File: config.mk
export PLATFORM = asap7
export DESIGN_NAME = counter_job_launcher
export DESIGN_NICKNAME = d
export VERILOG_FILES = /design/src/rtl/counter_job_launcher.sv
export SDC_FILE = /design/constraint.sdc
export NUM_CORES = 1
export LEC_CHECK = 0
export BUFFER_PORTS_ARGS = -buffer_cell BUFx2_ASAP7_75t_R
export CORE_ASPECT_RATIO = 1.1
export CORE_MARGIN = 0.5
export CORE_UTILIZATION = 45
export CORNER = TC
export CTS_CLUSTER_SIZE = 12
export DETAILED_ROUTE_END_ITERATION = 16
export HOLD_SLACK_MARGIN = 12.0
export PLACE_DENSITY = 0.64
export SETUP_SLACK_MARGIN = 40.0
export SYNTH_ARGS = -nofsm -noshare
export SYNTH_HDL_FRONTEND = slang
export SYNTH_SLANG_ARGS = --single-unit
File: constraint.sdc
# times in ps, capacitances in fF
create_clock -name clk -period 600 [get_ports clk]
set_clock_uncertainty 5 [all_clocks]
set_input_delay 60 -clock clk [delete_from_list [all_inputs] [get_ports clk]]
set_output_delay 60 -clock clk [all_outputs]
set_load 0.5 [all_outputs]
File: src/rtl/counter_job_launcher.sv
// Request FIFO plus three-state launcher feeding a run/count counter stage.
// Optional WAIT watchdog enabled by defining COUNTER_JOB_LAUNCHER_TIMEOUT_EN.
module counter_job_launcher #(
  parameter int DEPTH   = 4,
  parameter int NUM_W   = 4,
  parameter int TIMEOUT = 64
) (
  input  logic             clk,
  input  logic             reset,
  input  logic             i_valid,
  input  logic [NUM_W-1:0] i_num,
  output logic             o_ready,
  output logic             o_run,
  output logic [NUM_W-1:0] o_num,
  input  logic             i_done,
  output logic             o_busy,
  output logic [7:0]       o_jobs_done,
  output logic             o_zero_drop,
  output logic             o_timeout
);

  localparam int AW = $clog2(DEPTH);
  localparam logic [AW:0] FULL_CNT = (AW + 1)'(DEPTH);

  if ((DEPTH < 2) || ((DEPTH & (DEPTH - 1)) != 0) || (TIMEOUT < 1)) begin : g_bad_param
    $error("counter_job_launcher: DEPTH must be a power of 2 >= 2 and TIMEOUT >= 1");
  end

  typedef enum logic [1:0] {
    IDLE   = 2'd0,
    LAUNCH = 2'd1,
    WAIT   = 2'd2
  } state_t;

  state_t           state_q, state_d;
  logic [AW:0]      wr_ptr_q, wr_ptr_d;
  logic [AW:0]      rd_ptr_q, rd_ptr_d;
  logic [NUM_W-1:0] num_q, num_d;
  logic [7:0]       jobs_q, jobs_d;
  logic             zero_drop_q, zero_drop_d;
  logic [NUM_W-1:0] mem [DEPTH];
  logic [NUM_W-1:0] head;
  logic [AW:0]      fifo_count;
  logic             fifo_empty;
  logic             accept;
  logic             push;
  logic             pop;

  assign fifo_count = wr_ptr_q - rd_ptr_q;
  assign fifo_empty = (wr_ptr_q == rd_ptr_q);
  assign head       = mem[rd_ptr_q[AW-1:0]];

  assign o_ready = (fifo_count != FULL_CNT);
  assign accept  = i_valid && o_ready;
  // Zero-length requests are consumed but never queued: the counter cannot run them.
  assign push    = accept && (i_num != '0);

`ifdef COUNTER_JOB_LAUNCHER_TIMEOUT_EN
  localparam int WDW = $clog2(TIMEOUT + 1);
  localparam logic [WDW-1:0] WD_LIMIT = WDW'(TIMEOUT);

  logic [WDW-1:0] wd_q, wd_d;
  logic           expire;
`endif

  always_comb begin
    state_d     = state_q;
    num_d       = num_q;
    jobs_d      = jobs_q;
    pop         = 1'b0;
    zero_drop_d = accept && (i_num == '0);
`ifdef COUNTER_JOB_LAUNCHER_TIMEOUT_EN
    wd_d   = wd_q;
    expire = 1'b0;
`endif
    unique case (state_q)
      IDLE: begin
        if (!fifo_empty) state_d = LAUNCH;
      end
      LAUNCH: begin
        pop     = 1'b1;
        num_d   = head;
        state_d = WAIT;
`ifdef COUNTER_JOB_LAUNCHER_TIMEOUT_EN
        wd_d = '0;
`endif
      end
      WAIT: begin
        if (i_done) begin
          state_d = IDLE;
          jobs_d  = jobs_q + 8'd1;
        end
`ifdef COUNTER_JOB_LAUNCHER_TIMEOUT_EN
        // A done pulse in the expiry cycle still counts the job.
        else if (wd_q == WD_LIMIT) begin
          expire  = 1'b1;
          state_d = IDLE;
        end else begin
          wd_d = wd_q + 1'b1;
        end
`endif
      end
      default: state_d = IDLE;
    endcase
  end

  assign wr_ptr_d = push ? wr_ptr_q + 1'b1 : wr_ptr_q;
  assign rd_ptr_d = pop  ? rd_ptr_q + 1'b1 : rd_ptr_q;

  always_ff @(posedge clk or posedge reset) begin
    if (reset) begin
      state_q     <= IDLE;
      wr_ptr_q    <= '0;
      rd_ptr_q    <= '0;
      num_q       <= '0;
      jobs_q      <= '0;
      zero_drop_q <= 1'b0;
    end else begin
      state_q     <= state_d;
      wr_ptr_q    <= wr_ptr_d;
      rd_ptr_q    <= rd_ptr_d;
      num_q       <= num_d;
      jobs_q      <= jobs_d;
      zero_drop_q <= zero_drop_d;
    end
  end

  always_ff @(posedge clk) begin
    if (push) mem[wr_ptr_q[AW-1:0]] <= i_num;
  end

`ifdef COUNTER_JOB_LAUNCHER_TIMEOUT_EN
  always_ff @(posedge clk or posedge reset) begin
    if (reset) wd_q <= '0;
    else       wd_q <= wd_d;
  end

  assign o_timeout = expire;
`else
  assign o_timeout = 1'b0;
`endif

  // The head is shown during LAUNCH so o_num is valid alongside the run pulse.
  assign o_run       = (state_q == LAUNCH);
  assign o_num       = (state_q == LAUNCH) ? head : num_q;
  assign o_busy      = (state_q != IDLE) || !fifo_empty;
  assign o_jobs_done = jobs_q;
  assign o_zero_drop = zero_drop_q;

endmodule

==> results of run 1 <==
## power by group through the flow
stage / clock network [mW] / logic, mW / registers [mW]
2_1_floorplan: 0 / 0.175 / 0.157
3_3_place_gp: 0 / 0.181 / 0.169
3_5_place_dp: 0 / 0.182 / 0.169
4_1_cts: 0.0441 / 0.182 / 0.166
5_1_grt: 0.0460 / 0.192 / 0.169
6_report: 0.0436 / 0.182 / 0.166
## Yosys cell counts, types with 3 or more instances
| master | instances | area (um^2) |
|---|---|---|
| AND2x2 | 5 | 0.437 |
| AND3x1 | 14 | 1.22 |
| AND4x1 | 5 | 0.510 |
| AND4x2 | 3 | 0.350 |
| AO21x1 | 8 | 0.700 |
| AO21x2 | 9 | 0.919 |
| DFFASRHQNx1 | 21 | 7.96 |
| DFFHQNx1 | 16 | 4.67 |
| INVx1 | 39 | 1.71 |
| NAND2x1 | 10 | 0.875 |
| NAND2x2 | 3 | 0.437 |
| OA211x2 | 8 | 0.933 |
| OA21x2 | 4 | 0.408 |
| OR3x1 | 9 | 0.787 |
| XNOR2x2 | 7 | 1.12 |
| XOR2x2 | 3 | 0.481 |
## per-layer routing
metal,vias to the layer above,wire (um),track usage (%)
M3,86,215,15.7
M6,0,0,0
M7,-,0,0
M2,895,161,16.0
M5,0,13,3.12
M4,18,24,2.18
M1,674,-,-
## worst max-delay path, cell delays in order (launching register included)
cell	delay (ps)
DFFASRHQNx1	125
XOR2x2	60
OR3x1	78
BUFx2	42
## sequential cells by signal, summed over array words and instances (netlist names)
signal	flops
mem	16
num_q	4
o_jobs_done	8
o_zero_drop	1
rd_ptr_q	3
state_q	2
wr_ptr_q	3
## cell type report
cell class	instances	share of cell area [%]
tap	58	5.50
clock buffer	7	2.18
timing repair buffer	23	5.45
tie	22	3.13
sequential	37	41.1
clock inverter	1	0.237
inverter	39	5.55
multi-input combinational	104	36.9
## cells by family (layout without fill, tap and decap cells)
kind of cell           after synthesis  count (layout)
AND/OR/NAND/NOR                     56              56
XOR/XNOR                            13              13
flip-flops                          37              37
other                                2              22
buffers and inverters               45              70
AO/OA/AOI/OAI                       35              35
## worst min-delay path by stage
stage	end	start	depth (start not counted)	slack, ps
after floorplan	wr_ptr_q[2]	wr_ptr_q[2]	1	56
after global placement	wr_ptr_q[2]	wr_ptr_q[2]	1	58
after detailed placement	wr_ptr_q[2]	wr_ptr_q[2]	1	60
after CTS	state_q[1]	i_done	3	21
after global routing	state_q[1]	i_done	3	20
final	state_q[1]	i_done	3	22
## metrics by stage
stage / setup WS, ps / std cells
4_1_cts: 173 / 291
2_1_floorplan: 327 / 208
6_report: 172 / 291
5_1_grt: 158 / 291
3_5_place_dp: 236 / 283
3_3_place_gp: 238 / 283
==> flow_metrics.tcl, run 1 <==
set metrics [dict create \
    synth_fa_ha_area_share_pct 0 \
    cts_resized 0 \
    layout_commonest_cell "INVx1" \
    synthFlopType "DFFASRHQNx1" \
    most-common-layout-cells "INVx1 (39), BUFx2 (28), DFFASRHQNx1 (21), TIEHIx1 (21), DFFHQNx1 (16)" \
    grt_max_degree 22 \
    avgSynthCellArea_um2 0.142 \
    grt_overflow_total 0 \
    wl_um 415 \
    clk_path_buf_depth 2 \
    setup-violations-final 0 \
    slew_headroom_pct 43.8 \
    cts_inserted_buffers 5 \
    viasPerCell 5.75 \
    area_growth_pct 15.3 \
    io_pins 25 \
    fillCellCount 317 \
    clock_sinks 37 \
    rsz0062_at_grt "false" \
    rr_endpoint "wr_ptr_q[2]" \
    worstPathArrival_ps 363 \
    die_x_um 8.34 \
    grt_util_all_layers_pct 7.57 \
    cts_tree "built" \
    drive_above_1_share_pct 32.2 \
    grt_pass1_vias 1540 \
    antenna_left 0 \
    powerDensity_mw_per_mm2 12700 \
    synth_comb_area_leader "simple AND/OR/NAND/NOR gates" \
    final.setup.tns_ps 0 \
    numPortBuffers 23 \
    die_y_um 9.07 \
    worstSetupPathType "flip-flop to output port" \
    maxCapViolations 0 \
    ir_drop_v 0.00210 \
    grt_pass1_wl_um 690 \
    num_vias 1673 \
    p_leak_nw 20.5 \
    required_ps 535 \
    drtIter0Drc 31 \
    p_comb_share_pct 46.5 \
    nets 240 \
    syn-cell-area_um2 26.7 \
    p_int_uw 250 \
    reg2reg_from "rd_ptr_q[0]" \
    cts_root_buf "BUFx2" \
    yosysSeqAreaShare_pct 47.3 \
    seq_area_um2 12.6 \
    dpl.hpwl_um 320 \
    switching_share_pct 36.2 \
    rows 29 \
    critPathMaxFanout 19 \
    worst_slew_pin_slew_ps 180 \
    fmax_ghz 2.34 \
    critPathLaunchType "flip-flop" \
    critPathLaunch "rd_ptr_q[0]" \
    p_switching_uw 142 \
    synthCells 188 \
    wl_per_cell_um 1.43 \
    min_period_ps 428 \
    p_clk_share_pct 11.1 \
    status "completed" \
    drc 0 \
    place.gp.congestion 0.520 \
    async_flop_share_pct 56.8 \
    multi_input_area_um2 11.3 \
    start_util_pct 46.7 \
    synthDistinctLibCells 33 \
    holdWs_ps 22.4 \
    firstDrtPassIters 4 \
    synthSimpleGateAreaFrac_pct 20.2 \
    synth-compound-area-share_pct 14.3 \
    final-hold-violation-count 0 \
    design_area_um2 30.7 \
    power_frac_seq_pct 42.4 \
    cts_htree_levels 2 \
    timing_max_transition_violations_final 0 \
    core-area_um2 57.1 \
    dpl_cell_area_um2 30.0 \
    crit_end "o_ready" \
    ys_ff_latch 37 \
    fin_util_pct 53.9 \
    synth-xor-area-share_pct 7.98 \
    ys_warn_count 1 \
    reg2reg_depth 4 \
    diodes 0 \
    clock_latency_ps 52 \
    reg2reg_slack_ps 235 \
    die-area_um2 75.7 \
    endpoint_kind "output port" \
    postCtsSetupBuffers 0 \
    min_period_over_period_pct 71.3 \
    clkTransAtPathRegs_ps 34 \
    hp-class "primary input to flip-flop" \
    finalPower_uw 391 \
    cts-hold-fix-buffers 0 \
]
Note: power is estimated with default switching activity, not from simulation.
==> inputs of run 2 (changes only) <==
- clock period: 600 -> 441 ps (I/O delays scaled with it)
==> run 2 against run 1 <==
Routed wire length is 3.6% higher; cell count rose by 1.0%; worst hold slack worse by 1.2 ps; critical path depth unchanged; setup slack worse by 95 ps; largest cell class unchanged; clock power rose by 50%; critical endpoint unchanged.
==> flow_metrics.tcl, run 2 (synthesis results as in run 1) <==
set metrics [dict create \
    cts_htree_levels 2 \
    critPathLaunch "wr_ptr_q[1]" \
    worst_slew_pin_slew_ps 181 \
    cts_inserted_buffers 5 \
    nets 243 \
    die_y_um 9.07 \
    required_ps 392 \
    io_pins 25 \
    finalPower_uw 541 \
    clkTransAtPathRegs_ps 34 \
    most-common-layout-cells "INVx1 (39), BUFx2 (30), DFFASRHQNx1 (21), TIEHIx1 (21), DFFHQNx1 (16)" \
    num_vias 1697 \
    critPathMaxFanout 17 \
    hp-class "primary input to flip-flop" \
    layout_commonest_cell "INVx1" \
    timing_max_transition_violations_final 0 \
    p_leak_nw 21.0 \
    min_period_ps 364 \
    area_growth_pct 16.6 \
    min_period_over_period_pct 82.4 \
    antenna_left 0 \
    crit_end "o_ready" \
    setup-violations-final 0 \
    rsz0062_at_grt "false" \
    drc 0 \
    grt_util_all_layers_pct 7.82 \
    largest_reg_flops 16 \
    rows 29 \
    core-area_um2 57.1 \
    endpoint_kind "output port" \
    grt_pass1_vias 1533 \
    worstPathArrival_ps 314 \
    cts_resized 0 \
    grt_pass1_wl_um 700 \
    grt_overflow_total 0 \
    postCtsSetupBuffers 0 \
    drive_above_1_share_pct 33.1 \
    die-area_um2 75.7 \
    viasPerCell 5.77 \
    ir_drop_v 0.00328 \
    die_x_um 8.34 \
    firstDrtPassIters 2 \
    fmax_ghz 2.75 \
    reg2reg_slack_ps 131 \
    drtIter0Drc 31 \
    critPathLaunchType "flip-flop" \
    status "completed" \
    reg2reg_depth 4 \
    wl_per_cell_um 1.46 \
    numPortBuffers 23 \
    wl_um 430 \
    rr_endpoint "wr_ptr_q[2]" \
    slowest_stage "DFFASRHQNx1" \
    max_stage_delay_ps 91 \
    reg2reg_from "wr_ptr_q[1]" \
    start_util_pct 46.7 \
    crit_chain "XOR2x2 -> OR3x1 -> BUFx2" \
    fin_util_pct 54.5 \
    final.setup.tns_ps 0 \
    clk_path_buf_depth 2 \
    diodes 0 \
    maxCapViolations 0 \
    place.gp.congestion 0.525 \
    cts_tree "built" \
    slew_headroom_pct 43.6 \
    clock_latency_ps 53 \
    powerDensity_mw_per_mm2 17400 \
    worstSetupPathType "flip-flop to output port" \
    cts_root_buf "BUFx2" \
    clock_sinks 37 \
    grt_max_degree 22 \
    dpl.hpwl_um 323 \
    final-hold-violation-count 0 \
]
run 2: changes by cell type in the layout (fill, tap and decap cells not counted):
cell	change
BUFx3	+1
BUFx4f	+1
BUFx4	-1
INVx3	-1
BUFx8	+1
BUFx2	+2
run 2: worst max-delay path, delay by kind of cell, from the launching register on:
family	cells	cell delay, ps
xor gates and xnor gates	1	51
buffers and inverters	1	41
DFF	1	91
and+or+nand+nor	1	75
run 2: cell type report:
cell class,count,area (um^2)
tie cells,22,0.962
inverters,39,1.71
clock buffers,8,0.860
flip-flops and latches,37,12.6
repair buffers,26,1.91
well taps,58,1.69
multi-input cells,104,11.3
fillers,336,26.0
run 2: timing repair:
item	CTS	global route
hold endpoints to repair	3	0
endpoints found under the setup margin	0	0
hold buffers	2	0
run 2: power by group:
part / internal, mW / switching (mW)
registers: 0.179 / 0.0380
clock network: 0.0327 / 0.0326
logic: 0.135 / 0.123
run 2: worst min path at each step:
| stage | startpoint | end | slack (ps) | cells after the start |
|---|---|---|---|---|
| 2_1_floorplan | i_valid | o_zero_drop | 41 | 1 |
| 3_3_place_gp | wr_ptr_q[2] | wr_ptr_q[2] | 59 | 1 |
| 3_5_place_dp | wr_ptr_q[2] | wr_ptr_q[2] | 60 | 1 |
| 4_1_cts | i_done | state_q[1] | 20 | 4 |
| 5_1_grt | i_num[2] | mem[3][2] | 17 | 3 |
| 6_report | i_done | state_q[1] | 21 | 4 |
run 2: routing by layer:
layer  up-vias  wire length, um  GRT usage, %
M7           -                0             0
M6           0                0             0
M5           0               10          2.53
M4          20               22          2.46
M3          54              223          16.6
M2         945              174          16.4
M1         678                -             -
run 2: per-stage QoR:
step | setup WS, ps | area (um^2) | cells | hold slack, ps
floorplan | 184 | 27.5 | 208 | 40.7
global placement | 133 | 30.1 | 284 | 59.3
detailed placement | 130 | 30.1 | 284 | 60.2
CTS | 78.3 | 31.1 | 294 | 20.5
global route | 63.7 | 31.1 | 294 | 16.6
finish | 77.4 | 31.1 | 294 | 21.1
==> inputs of run 3 (changes only) <==
- PLACE_DENSITY: 0.64 -> 0.66
- clock period: 441 -> 325 ps (I/O delays scaled with it)
==> run 3 against run 2 <==
Global-route usage is 0.25 points lower; final area is 8.9% higher; critical path depth is 2 higher; total power is 61% higher; critical endpoint is now o_num[2]; first-iteration DRC count is 74% lower; non-clock buffer count is 20 higher; critical path type unchanged.
==> flow_metrics.tcl, run 3 (synthesis results as in run 1) <==
set metrics [dict create \
    status "completed" \
    grt_max_degree 22 \
    wl_m4_um 27 \
    drc 0 \
    grt_pass1_wl_um 691 \
    stdcell_count 314 \
    drtIter0Drc 8 \
    wirelength_m2_um 164 \
    timing_max_transition_violations_final 0 \
    final-hold-violation-count 0 \
    io_pins 25 \
    p_leak_nw 25.2 \
    die_x_um 8.34 \
    endpoint_kind "output port" \
    worst_slew_pin_slew_ps 173 \
    powerDensity_mw_per_mm2 25700 \
    dpl.cell_count 286 \
    area_growth_pct 27.0 \
    grt_pass1_vias 1565 \
    grt_util_all_layers_pct 7.56 \
    required_ps 288 \
    largest_reg_flops 16 \
    crit_top_cell "BUFx2" \
    cts_inserted_buffers 5 \
    cts_root_buf "BUFx2" \
    max_stage_delay_ps 77 \
    fin_util_pct 59.3 \
    cts_tree "built" \
    layout_commonest_cell "INVx1" \
    worstSetupPathType "flip-flop to output port" \
    design_area_um2 33.9 \
    worstPathArrival_ps 274 \
    p_clk_share_pct 18.0 \
    layout_setup_ws_ps 13.4 \
    drive_above_1_share_pct 38.7 \
    p_comb_share_pct 48.6 \
    p_int_uw 588 \
    rows 29 \
    critPathLaunchType "flip-flop" \
    hp-class "primary input to asynchronous set/reset pin" \
    wl_um 422 \
    min_period_ps 312 \
    core-area_um2 57.1 \
    dpl.hpwl_um 309 \
    nets 263 \
    setup-violations-final 0 \
    critPathMaxFanout 9 \
    firstDrtPassIters 3 \
    fmax_ghz 3.21 \
    fillCellCount 311 \
    die-area_um2 75.7 \
    clk_path_buf_depth 2 \
    cts_htree_levels 2 \
    antenna_left 0 \
    crit_chain "BUFx2 -> OA211x2 -> OR3x1 -> OA21x2 -> BUFx2" \
    num_vias 1732 \
    rsz0062_at_grt "true" \
    clock_latency_ps 55 \
    dp_slack_ps 63.1 \
    start_util_pct 46.7 \
    ir_drop_v 0.00481 \
    numPortBuffers 23 \
    grt_overflow_total 0 \
    clock_sinks 37 \
    finalPower_uw 870 \
    diodes 0 \
    holdWs_ps 8.26 \
    final.setup.tns_ps 0 \
    min_period_over_period_pct 95.9 \
    wl_per_cell_um 1.34 \
    place.gp.congestion 0.516 \
    switching_share_pct 32.3 \
    die_y_um 9.07 \
    slew_headroom_pct 45.8 \
    m3_length_um 215 \
    power_frac_seq_pct 33.4 \
    most-common-layout-cells "INVx1 (39), BUFx2 (35), DFFASRHQNx1 (21), TIEHIx1 (21), DFFHQNx1 (16)" \
    clkTransAtPathRegs_ps 38 \
    maxCapViolations 0 \
    viasPerCell 5.52 \
    dpl_cell_area_um2 30.3 \
    slowest_stage "DFFASRHQNx1" \
    reg2reg_depth 7 \
    p_switching_uw 281 \
]
-- run 3: final cells by class --
type	instances	area (um^2)	share of cell area [%]
Tie cell	22	0.962	2.84
Inverter	39	1.71	5.04
Timing Repair Buffer	46	3.79	11.2
Clock buffer	8	1.68	4.95
Tap cell	58	1.69	5.00
Sequential cell	37	12.6	37.3
Multi-Input combinational cell	104	11.4	33.7
-- run 3: worst max-delay path: cells and delay by family, from the launching register on --
kind            cells  cell delay [ps]
flops               1               77
buf+inv             2               58
simple gates        1               29
compound gates      2               56
-- run 3: timing repair --
action,in CTS,in global routing
endpoints found under the hold margin,19,0
setup endpoints to repair,7,12
cloned,0,1
pin swaps,3,5
setup buffers,7,4
resized for setup,10,1
hold buffers,8,0
-- run 3: power groups by stage --
stage          clock network, mW  logic (mW)  registers [mW]
3_5_place_dp                   0       0.358           0.299
2_1_floorplan                  0       0.324           0.290
6_report                   0.156       0.423           0.291
4_1_cts                    0.157       0.403           0.291
5_1_grt                    0.161       0.444           0.295
3_3_place_gp                   0       0.356           0.298
-- run 3: path summary, 6_finish.rpt --
check                            startpoint           to  slack [ps]
max in group asynchronous             reset     num_q[0]         271
worst min register to register  wr_ptr_q[2]  wr_ptr_q[2]          57
worst max-delay path            rd_ptr_q[0]     o_num[2]          13
min in group clk                   i_num[1]    mem[3][1]          22
worst max register to register  rd_ptr_q[0]    mem[2][2]          45
worst min-delay path                  reset  o_zero_drop           8
-- run 3: routing by layer --
metal | vias up | global-route usage, % | share of wire [%]
M1 | 718 | - | -
M3 | 71 | 15.3 | 51
M4 | 17 | 2.52 | 6.4
M5 | 0 | 3.01 | 3.3
M6 | 0 | 0 | 0
M7 | - | 0 | 0
M2 | 926 | 16.2 | 39
